**src/rtl/fifo_pkg.sv**
```systemverilog
// Shared FIFO helpers: Gray/binary pointer conversion and output-stage state encodings.
package fifo_pkg;

  localparam int unsigned GRAY_W = 32;

  typedef enum logic [1:0] {
    S0 = 2'd0,
    S1 = 2'd1,
    S2 = 2'd2
  } stage_e;

  function automatic logic [GRAY_W-1:0] bin2gray(input logic [GRAY_W-1:0] b);
    return (b >> 1) ^ b;
  endfunction

  function automatic logic [GRAY_W-1:0] gray2bin(input logic [GRAY_W-1:0] g);
    logic [GRAY_W-1:0] b;
    b = g;
    for (int i = 1; i < GRAY_W; i++) b = b ^ (g >> i);
    return b;
  endfunction

endpackage

```
**src/rtl/rptr_empty.sv**
```systemverilog
// Read pointer (binary + Gray) and registered empty flag against the synchronized write pointer.
module rptr_empty
  import fifo_pkg::*;
#(
  parameter int unsigned ADDRSIZE = 9
) (
  input  logic                rclk,
  input  logic                rrst_n,
  input  logic                fetch,
  input  logic [ADDRSIZE:0]   rq2_wptr,
  output logic [ADDRSIZE:0]   rptr,
  output logic [ADDRSIZE-1:0] raddr,
  output logic                rempty
);

  localparam int unsigned PTR_W = ADDRSIZE + 1;

  logic [PTR_W-1:0] rbin;
  logic [PTR_W-1:0] rbinnext;
  logic [PTR_W-1:0] rgraynext;

  assign rbinnext  = rbin + PTR_W'(fetch);
  assign rgraynext = PTR_W'(bin2gray(GRAY_W'(rbinnext)));
  assign raddr     = rbin[ADDRSIZE-1:0];

  // Empty is judged on the post-fetch pointer so the last word sets rempty on its own edge.
  always_ff @(posedge rclk or negedge rrst_n) begin
    if (!rrst_n) begin
      rbin   <= '0;
      rptr   <= '0;
      rempty <= 1'b1;
    end else begin
      rbin   <= rbinnext;
      rptr   <= rgraynext;
      rempty <= (rgraynext == rq2_wptr);
    end
  end

endmodule

```
**src/rtl/fifo_rd_stream.sv**
```systemverilog
// FIFO read-side controller: pointer/empty tracking plus a 2-entry FWFT valid/ready output stage.
module fifo_rd_stream
  import fifo_pkg::*;
#(
  parameter int unsigned ADDRSIZE = 9,
  parameter int unsigned DATASIZE = 128
) (
  input  logic                rclk,
  input  logic                rrst_n,
  input  logic [ADDRSIZE:0]   rq2_wptr,
  output logic [ADDRSIZE:0]   rptr,
  output logic [ADDRSIZE-1:0] raddr,
  input  logic [DATASIZE-1:0] rdata,
  output logic                rempty,
  output logic [DATASIZE-1:0] m_data,
  output logic                m_valid,
  input  logic                m_ready
);

  stage_e              state;
  logic [DATASIZE-1:0] head;
  logic [DATASIZE-1:0] skid;
  logic                pop;
  logic                fetch;

  assign pop    = m_valid && m_ready;
  assign fetch  = !rempty && ((state != S2) || pop);
  assign m_data = head;

  rptr_empty #(
    .ADDRSIZE(ADDRSIZE)
  ) u_rptr_empty (
    .rclk    (rclk),
    .rrst_n  (rrst_n),
    .fetch   (fetch),
    .rq2_wptr(rq2_wptr),
    .rptr    (rptr),
    .raddr   (raddr),
    .rempty  (rempty)
  );

  // Output stage: head is what the consumer sees, skid absorbs one word of backpressure.
  always_ff @(posedge rclk or negedge rrst_n) begin
    if (!rrst_n) begin
      state   <= S0;
      head    <= '0;
      skid    <= '0;
      m_valid <= 1'b0;
    end else begin
      case (state)
        S0: begin
          if (fetch) begin
            head    <= rdata;
            state   <= S1;
            m_valid <= 1'b1;
          end
        end
        S1: begin
          if (fetch && !pop) begin
            skid  <= rdata;
            state <= S2;
          end else if (fetch && pop) begin
            head <= rdata;
          end else if (pop) begin
            state   <= S0;
            m_valid <= 1'b0;
          end
        end
        S2: begin
          if (pop && fetch) begin
            head <= skid;
            skid <= rdata;
          end else if (pop) begin
            head  <= skid;
            state <= S1;
          end
        end
        default: begin
          state   <= S0;
          m_valid <= 1'b0;
        end
      endcase
    end
  end

endmodule

```
**config.mk**
```make
export PLATFORM = ihp-sg13g2
export DESIGN_NAME = fifo_rd_stream
export DESIGN_NICKNAME = d
export VERILOG_FILES = /design/src/rtl/fifo_pkg.sv /design/src/rtl/rptr_empty.sv /design/src/rtl/fifo_rd_stream.sv
export SDC_FILE = /design/constraint.sdc
export NUM_CORES = 1
export LEC_CHECK = 0
export ABC_AREA = 1
export BUFFER_PORTS_ARGS = -buffer_cell sg13g2_buf_2
export CAP_MARGIN = 20
export CORE_UTILIZATION = 50
export CTS_BUF_LIST = sg13g2_buf_16
export DETAILED_ROUTE_END_ITERATION = 7
export PLACE_DENSITY = 0.75
export SLEW_MARGIN = 0
export SYNTH_ARGS = -nofsm -noshare
export SYNTH_HDL_FRONTEND = slang
export SYNTH_HIERARCHICAL = 1
export SYNTH_SLANG_ARGS = --single-unit
```
**constraint.sdc**
```tcl
create_clock -name rclk -period 2.1 [get_ports rclk]
set_input_delay 0.42 -clock rclk [delete_from_list [all_inputs] [get_ports rclk]]
set_output_delay 0.42 -clock rclk [all_outputs]
set_load 0.05 [all_outputs]
```
==> results of run 1 <==
-- worst max-delay path, stage by stage, from the launching register on --
cell      delay (ns)
dfrbpq_1        0.27
nor2_1          0.11
a21oi_1         0.22
nand2_2         0.10
nor3_2          0.14
nand3_1         0.17
nor2_1          0.12
nand3_1         0.14
nand2_1         0.10
nand2_1         0.08
nand3_1         0.05
nand2_1         0.06
nor2_1          0.08
nand2_1         0.05
-- logic make-up (layout without fill, tap and decap cells) --
family | after synthesis | count (layout) | share of synthesized area (%)
AOI/OAI and AO/OA | 263 | 263 | 9.782
buffers and inverters | 127 | 581 | 9.388
and+or+nand+nor | 735 | 735 | 24.20
DFF | 279 | 279 | 56.04
xor gates and xnor gates | 10 | 10 | 0.5951
-- per-layer routing --
metal	share of wire, %	vias up	GRT usage (%)
Metal1	-	5772	-
Metal5	0.024	-	0
Metal2	52	5024	23.94
Metal3	46	198	15.98
Metal4	1.8	2	0
-- state kept, by name, indices dropped and copies added (netlist names) --
signal	count
u_rptr_empty/rbin	10
u_rptr_empty/rempty	1
u_rptr_empty/rptr	9
skid	128
state	2
m_valid	1
m_data	128
-- layout make-up --
cell class | instances | area [um2] | share of cell area (%)
Clock buffer | 49 | 2223 | 7.706
Clock inverter | 1 | 5.443 | 0.01887
Inverter | 24 | 143.3 | 0.4970
Multi-Input combinational cell | 1008 | 8433 | 29.24
Sequential cell | 279 | 13670 | 47.39
Timing Repair Buffer | 507 | 4371 | 15.15
-- worst paths after layout --
kind / startpoint / end / depth (start not counted)
worst max-delay path: state[0] / u_rptr_empty/rempty / 13
min in group asynchronous: rrst_n / skid[7] / 2
max in group asynchronous: rrst_n / skid[16] / 4
worst min-delay path: m_data[120] / m_data[120] / 2
worst min register to register: m_data[120] / m_data[120] / 2
worst max register to register: state[0] / u_rptr_empty/rempty / 13
-- synth_stat cells (all sizes together), types with 2 or more instances --
cell type | instances | area share (%)
nor2b | 4 | 0.15
nor2 | 13 | 0.40
o21ai | 260 | 9.7
nand4 | 3 | 0.13
nand2 | 432 | 13
buf | 103 | 8.8
dfrbpq | 279 | 56
inv | 24 | 0.59
and2 | 4 | 0.15
nand2b | 128 | 4.8
a21oi | 3 | 0.11
nand3 | 148 | 5.5
xnor2 | 9 | 0.54
nor3 | 2 | 0.10
-- where the power goes --
group | internal (mW) | switching, mW
clock | 3.39 | 1.61
sequential | 11.0 | 0.962
combinational | 2.92 | 6.10
==> impl_metrics.ini, run 1 <==
[power_and_ir_drop]
vdd_drop_max_mv = 27.36
leakagePower_nw = 1435
power_density_nw_per_um2 = 900.8
finalPower_mw = 25.98

[setup_path]
crit_path_start_kind = register
worst-path-max-fanout = 7
crit_path_end_kind = register
rrSetupSlack_ns = 0.29
arrival_ns = 1.96
critical_path_class = reg2reg
crit_required_ns = 2.24

[timing]
hold_viol_final = 0
tightest_slew_ns = 0.2451
setup_tns_ns = 0
slew_violations = 0
setup_viol = 0
hold-worst-slack_ns = 0.2852
rsz0062_at_grt = false
setup_slack_ns = 0.2855
timing.fmax_ghz = 0.5511
skew_ns = 0.006097
slew_headroom_pct = 90.22
min_period_over_period_pct = 86.41
drv_fanout = 0
fin_crit_ns = 1.815

[placed_design]
dp_hpwl_um = 39300
gp_congestion = 0.5459
dp_cells = 1818
place_area_um2 = 26620
io_buffer_count = 289
pre_cts_ws_ns = 0.06368

[cells_and_area]
layout_commonest_cell = nand2_1
layout-drive-gt1-share_pct = 20.18
fin_nets = 2005
antennaDiodeCount = 0
fill_cells = 2483
final_area_um2 = 28840
mostFrequentLayoutCells = 426 x nand2_1, 307 x buf_2, 279 x dfrbpq_1
syn_to_final_growth_pct = 18.25
finalNonFillerCells = 1868
final_core_util_pct = 59.71

[detailed_routing]
routed_via_density = 5.887
wl_metal3_um = 22860
wl_per_cell_um = 26.72
wl_metal4_um = 904
antenna_left = 0
first_pass_iters = 4
drt-initial-drc-count = 566
vias = 11000
totalWireLength_um = 49910
metal2Wirelength_um = 26130
remaining_drc_errors = 0

[cts]
hold_buffers = 0
worstSkewPairLatency_ns = 0.26
cts_buffers = 44
cts.repair.resized = 0
cts_root_buf = buf_16
clkSinkCount = 279
clockBufferDepth = 3
clk_pin_slew_ns = 0.02
cts_tree = built
h-tree-depth = 3
cts_setup_buffers = 0

[job]
maxCapViolations = 0

[global_route]
grt_pass1_vias = 11260
grt_pass1_wl_um = 76540
gr-total-overflow = 0
grt_max_degree = 9
track_usage_pct = 9.790
antenna_found_initial = 0

[floorplanning]
nWellTaps = 0
core_um2 = 48300
die_area_um2 = 65470
die_h_um = 255.9
floorplan.initialDensity_pct = 50.50
io_pins = 290
fp.dieW_um = 255.9
rows = 58

[synth]
synthFlopType = dfrbpq_1
syn-instance-count = 1414
synth-seq-cells = 279
ys.warnings.count = 4
synthesis.area_um2 = 24390
ys_seq_area_share_pct = 56.04
syn-num-nets = 1555
syn_area_per_cell_um2 = 17.25
synthDistinctLibCells = 25

[outcome]
status = complete, no violations

[min_path]
worstHoldPathType = reg2reg
Power figures use the tool's default switching activity.
==> run 2, diff against run 1 <==
- clock period: 2.1 -> 2.3 ns (I/O delays scaled with it)
==> run 2 against run 1 <==
  * Clock power is 8.6% lower
  * Clock-buffer cell count unchanged
  * Maximum frequency shrank 2.6%
  * Final area is 0.62% lower
  * Routed wire length is 1.6% lower
  * Utilization decreased by 0.37 points
  * Clock skew up 0.0012 ns
  * Worst setup slack better by 0.15 ns
  * Cell count fell by 0.59%
  * Non-clock buffer count shrank 11
  * Largest cell class unchanged
==> impl_metrics.ini, run 2 (synthesis gave the netlist of run 1 again) <==
[setup_path]
crit_path_end_kind = register
slowest_delay_ns = 0.28
cp.buffers_inverters = 0
rrSetupSlack_ns = 0.44
worst-path-max-fanout = 7
slowest_stage = dfrbpq_1
reg2reg_to = u_rptr_empty/rempty
critical_path_class = reg2reg
crit_top_cell = nand2_1
arrival_ns = 2.00
rr_worst_depth = 13
crit_path_start_kind = register
crit_family = simple AND/OR/NAND/NOR gates
path_cells = nor2_1 -> a21oi_1 -> nand2_2 -> nor3_2 -> nand3_1 -> nor2_1 -> nand3_1 -> nand2_1 -> nand2_1 -> nand3_1 -> nand2_1 -> nor2_1 -> nand2_1
crit_required_ns = 2.44
critical_path_depth = 13
rr_startpoint = state[0]

[detailed_routing]
metal2Wirelength_um = 25230
first_pass_iters = 5
wl_per_cell_um = 26.44
vias = 10960
antenna_left = 0
wl_metal3_um = 22810
totalWireLength_um = 49110
routed_via_density = 5.904
drt-initial-drc-count = 634
wl_metal4_um = 1064
remaining_drc_errors = 0

[timing]
setup_viol = 0
hold_viol_final = 0
timing.fmax_ghz = 0.5366
min_period_over_period_pct = 81.03
drv_fanout = 0
tightest_slew_ns = 0.3105
setup_tns_ns = 0
rsz0062_at_grt = false
slew_violations = 0
skew_ns = 0.007317
fin_crit_ns = 1.864
hold-worst-slack_ns = 0.2857
slew_headroom_pct = 87.61

[placed_design]
io_buffer_count = 289
dp_cells = 1807
gp_congestion = 0.5586
place_area_um2 = 26440
dp_hpwl_um = 38530

[power_and_ir_drop]
vdd_drop_max_mv = 9.078
p_sw_mw = 7.828
p_int_mw = 15.66
power_frac_clock_pct = 19.4
pwr-share-seq_pct = 46.5
leakagePower_nw = 1437
power_density_nw_per_um2 = 819.4
combPwrFrac_pct = 34.1
swShare_pct = 33.33

[cells_and_area]
layout_commonest_cell = nand2_1
register_area_um2 = 13670
finalNonFillerCells = 1857
antennaDiodeCount = 0
layout-drive-gt1-share_pct = 19.44
final_area_um2 = 28660
fill_cells = 2510
multiInputGateArea_um2 = 8433
syn_to_final_growth_pct = 17.52
mostFrequentLayoutCells = 426 x nand2_1, 295 x buf_2, 279 x dfrbpq_1
fin_nets = 1994

[global_route]
grt_pass1_wl_um = 76020
grt_pass1_vias = 11440
gr-total-overflow = 0
grt_max_degree = 9
track_usage_pct = 9.712
antenna_found_initial = 0

[job]
maxCapViolations = 0

[floorplanning]
die_area_um2 = 65470
floorplan.initialDensity_pct = 50.50
rows = 58
core_um2 = 48300
nWellTaps = 0
fp.dieW_um = 255.9
die_h_um = 255.9
io_pins = 290

[cts]
clkSinkCount = 279
cts_buffers = 44
hold_buffers = 0
cts.repair.resized = 0
h-tree-depth = 3
clockBufferDepth = 3
worstSkewPairLatency_ns = 0.26
cts_setup_buffers = 0
cts_tree = built
cts_root_buf = buf_16
clk_pin_slew_ns = 0.03

[outcome]
status = complete, no violations

[min_path]
holdPathEnd = m_data[104]
hold_start = m_data[104]
min_path_cells = 2
worstHoldPathType = reg2reg
-- run 2: cell count changes in the layout (fill, tap and decap cells not counted) --
cell	delta
buf_1	+5
buf_4	-1
buf_2	-12
buf_8	-2
buf_16	-1
-- run 2: how the worst max path moves through the flow --
stage	startpoint	endpoint	slack, ns
2_1_floorplan	m_ready	u_rptr_empty/rempty	0.53
3_3_place_gp	m_ready	u_rptr_empty/rempty	0.32
3_5_place_dp	m_ready	u_rptr_empty/rempty	0.21
4_1_cts	state[0]	u_rptr_empty/rempty	0.43
5_1_grt	state[0]	u_rptr_empty/rempty	0.23
6_report	state[0]	u_rptr_empty/rempty	0.44
-- run 2: cell type report --
type / count / share of cell area, %
Clock buffer: 49 / 7.754
Inverter: 24 / 0.5001
Sequential cell: 279 / 47.68
Clock inverter: 1 / 0.01899
Multi-Input combinational cell: 1008 / 29.42
Timing Repair Buffer: 496 / 14.62
-- run 2: worst reg2reg max path: stages, from the launching register on --
cell      delay (ns)
dfrbpq_1        0.28
nor2_1          0.13
a21oi_1         0.25
nand2_2         0.11
nor3_2          0.14
nand3_1         0.15
nor2_1          0.13
nand3_1         0.15
nand2_1         0.10
nand2_1         0.08
nand3_1         0.05
nand2_1         0.06
nor2_1          0.07
nand2_1         0.05
-- run 2: power groups by stage --
stage | clock network, mW | logic, mW | registers [mW]
2_1_floorplan | 0 | 5.09 | 12.7
3_3_place_gp | 0 | 7.81 | 10.9
3_5_place_dp | 0 | 8.01 | 11.0
4_1_cts | 4.62 | 8.05 | 10.9
5_1_grt | 4.79 | 8.82 | 11.1
6_report | 4.57 | 8.00 | 10.9
-- run 2: metal layers --
metal   GRT usage, %  up-vias  share of wire, %
Metal1             -     5756                 -
Metal2         23.29     5025                51
Metal3         16.21      180                46
Metal4             0        2               2.2
Metal5             0        -            0.0081
-- run 2: stage by stage --
| stage | total power, mW | utilization (%) | setup WS, ns |
|---|---|---|---|
| 2_1_floorplan | 17.81 | - | 0.5289 |
| 3_3_place_gp | 18.74 | 54.73 | 0.3214 |
| 3_5_place_dp | 18.97 | 54.73 | 0.2102 |
| 4_1_cts | 23.60 | 59.34 | 0.4326 |
| 5_1_grt | 24.71 | 59.34 | 0.2294 |
| 6_report | 23.49 | 59.34 | 0.4363 |
==> run 3, diff against run 2 <==
- ABC_AREA: 1 -> 0
- PLACE_DENSITY: 0.75 -> 0.76
- clock period: 2.3 -> 1.8 ns (I/O delays scaled with it)
==> run 3 against run 2 <==
  * First-iteration DRC count decreased by 55%
  * Routed wire length down 14%
  * Combinational power increased by 35%
  * Synthesized cell count decreased by 41%
  * Critical endpoint unchanged
  * Sequential share of layout area up 1.1 points
  * Critical path depth fell by 5
  * Register-to-register slack lost 0.15 ns
  * Final area shrank 2.3%
  * Via count down 31%
==> impl_metrics.ini, run 3 <==
[outcome]
status = complete, no violations

[setup_path]
worst-path-max-fanout = 7
slowest_stage = dfrbpq_1
crit_path_end_kind = register
crit_required_ns = 1.92
arrival_ns = 1.63
cp.buffers_inverters = 0
crit_family = simple AND/OR/NAND/NOR gates
slowest_delay_ns = 0.23
path_cells = nor2b_2 -> a21oi_1 -> nand4_1 -> nor3_2 -> xor2_1 -> a221oi_1 -> nor4_2 -> nand4_1
crit_path_start_kind = register
crit_top_cell = nand4_1
critical_path_class = reg2reg

[timing]
slew_headroom_pct = 89.60
min_period_over_period_pct = 84.05
hold_viol_final = 0
tightest_slew_ns = 0.2607
drv_fanout = 0
fin_crit_ns = 1.513
setup_viol = 0
rsz0062_at_grt = false
skew_ns = 0.01336
timing.fmax_ghz = 0.6610
setup_tns_ns = 0
slew_violations = 0
setup_slack_ns = 0.2871

[global_route]
grt_pass1_wl_um = 62880
grtUsagemetal4_pct = 0
grt_pass1_vias = 8566
gr-total-overflow = 0
antenna_found_initial = 0
grtUsagemetal3_pct = 15.00
grt_max_degree = 9
metal2_usage_pct = 19.89
top_usage_layer = Metal2
track_usage_pct = 8.621

[cells_and_area]
final_area_um2 = 27990
mostFrequentLayoutCells = 386 x mux2_1, 313 x buf_2, 279 x dfrbpq_1
layout_commonest_cell = mux2_1
antennaDiodeCount = 0
fin_nets = 1403
syn_to_final_growth_pct = 20.62
final_core_util_pct = 61.50
layout-drive-gt1-share_pct = 29.94

[floorplanning]
io_pins = 290
die_h_um = 250.4
die_area_um2 = 62720
floorplan.initialDensity_pct = 50.98
core_um2 = 45520
fp.dieW_um = 250.4
rows = 56
nWellTaps = 0

[detailed_routing]
antenna_left = 0
first_pass_iters = 4
drt-initial-drc-count = 288
routed_via_density = 5.997
totalWireLength_um = 42240
vias = 7592
wl_per_cell_um = 33.36
remaining_drc_errors = 0

[cts]
cts_setup_buffers = 0
cts.repair.resized = 0
worstSkewPairLatency_ns = 0.27
clockBufferDepth = 3
cts_root_buf = buf_16
cts_tree = built
h-tree-depth = 3
cts_buffers = 44
hold_buffers = 0
clkSinkCount = 279
clk_pin_slew_ns = 0.02

[synth]
yosysMostFrequentCell = mux2_1
synthesis.area_um2 = 23210
synth_commonest_cells = 386 x mux2_1, 279 x dfrbpq_1, 23 x buf_8, 19 x xnor2_1, 15 x buf_2
synth_area_leaders = dfrbpq_1 59%, mux2_1 30%, buf_16 2.3%, buf_8 2.3%, xnor2_1 1.2%
ys.warnings.count = 4
yosysTopAreaCell = dfrbpq_1
synth_top_cell_area_share_pct = 58.89
synthDistinctLibCells = 32
synthFlopType = dfrbpq_1
ys_seq_area_share_pct = 58.89
synth-seq-cells = 279
syn-num-nets = 979
syn_area_per_cell_um2 = 27.69
syn-instance-count = 838

[placed_design]
dp_hpwl_um = 33660
place_area_um2 = 25760
gp_congestion = 0.5551
io_buffer_count = 289
pre_cts_ws_ns = 0.1325

[power_and_ir_drop]
leakagePower_nw = 1343
power_density_nw_per_um2 = 1090
vdd_drop_max_mv = 13.92

[min_path]
worstHoldPathType = in2reg

[job]
maxCapViolations = 0
==> run 3: cell types whose count changed after synthesis, moves of 12 or more <==
cell      delta
nand2b_1   -127
mux2_1     +386
nand3_1    -140
buf_4       -12
buf_1       -15
o21ai_1    -251
nand2_1    -416
==> run 3: cell type report <==
class	count	area [um2]
fill	2113	17530
timing repair buffer	433	3852
sequential	279	13670
inverter	9	48.99
clock inverter	1	5.443
clock buffer	49	2223
multi-input combinational	495	8196
==> run 3: per-layer routing <==
layer / vias up / routed length (um)
Metal1: 4063 / -
Metal3: 38 / 20360
Metal5: - / 0
Metal2: 3491 / 21640
Metal4: 0 / 233
==> run 3: path summary, 6_finish.rpt <==
path,from,to,slack (ns),depth (start not counted)
worst max-delay path,state[1],u_rptr_empty/rempty,0.29,8
worst min-delay path,rdata[48],skid[48],0.29,2
worst max register to register,state[1],u_rptr_empty/rempty,0.29,8
worst min register to register,u_rptr_empty/rbin[8],u_rptr_empty/rptr[7],0.30,1
max in group asynchronous,rrst_n,u_rptr_empty/rbin[7],0.83,3
min in group asynchronous,rrst_n,skid[121],0.44,1
==> run 3: power breakdown <==
| part | switching, mW | internal (mW) |
|---|---|---|
| sequential | 1.14 | 12.8 |
| clock | 1.84 | 3.96 |
| combinational | 5.55 | 5.22 |
| total | 8.53 | 22.0 |
==> run 3: logic make-up after synthesis <==
kind of cell,after synthesis,synth area share [%]
AO/OA/AOI/OAI,26,1.110
AND/OR/NAND/NOR,53,2.150
XOR/XNOR,30,1.876
multiplexers,386,30.18
flip-flops,279,58.89
buffers and inverters,64,5.793
==> run 3: worst reg2reg max path, stage by stage, from the launching register on <==
cell and delay (ns):
dfrbpq_1 0.23, nor2b_2 0.13, a21oi_1 0.15, nand4_1 0.23, nor3_2 0.15, xor2_1 0.14, a221oi_1 0.10, nor4_2 0.11
nand4_1 0.13
==> run 3: stage by stage <==
stage	power, mW	std cells	hold slack, ns
detailed placement	24.86	1216	0.2901
finish	30.52	1266	0.2930
global route	31.67	1266	0.2442
global placement	24.69	1216	0.2794
CTS	30.70	1266	0.2652
floorplan	22.90	838	0.2986
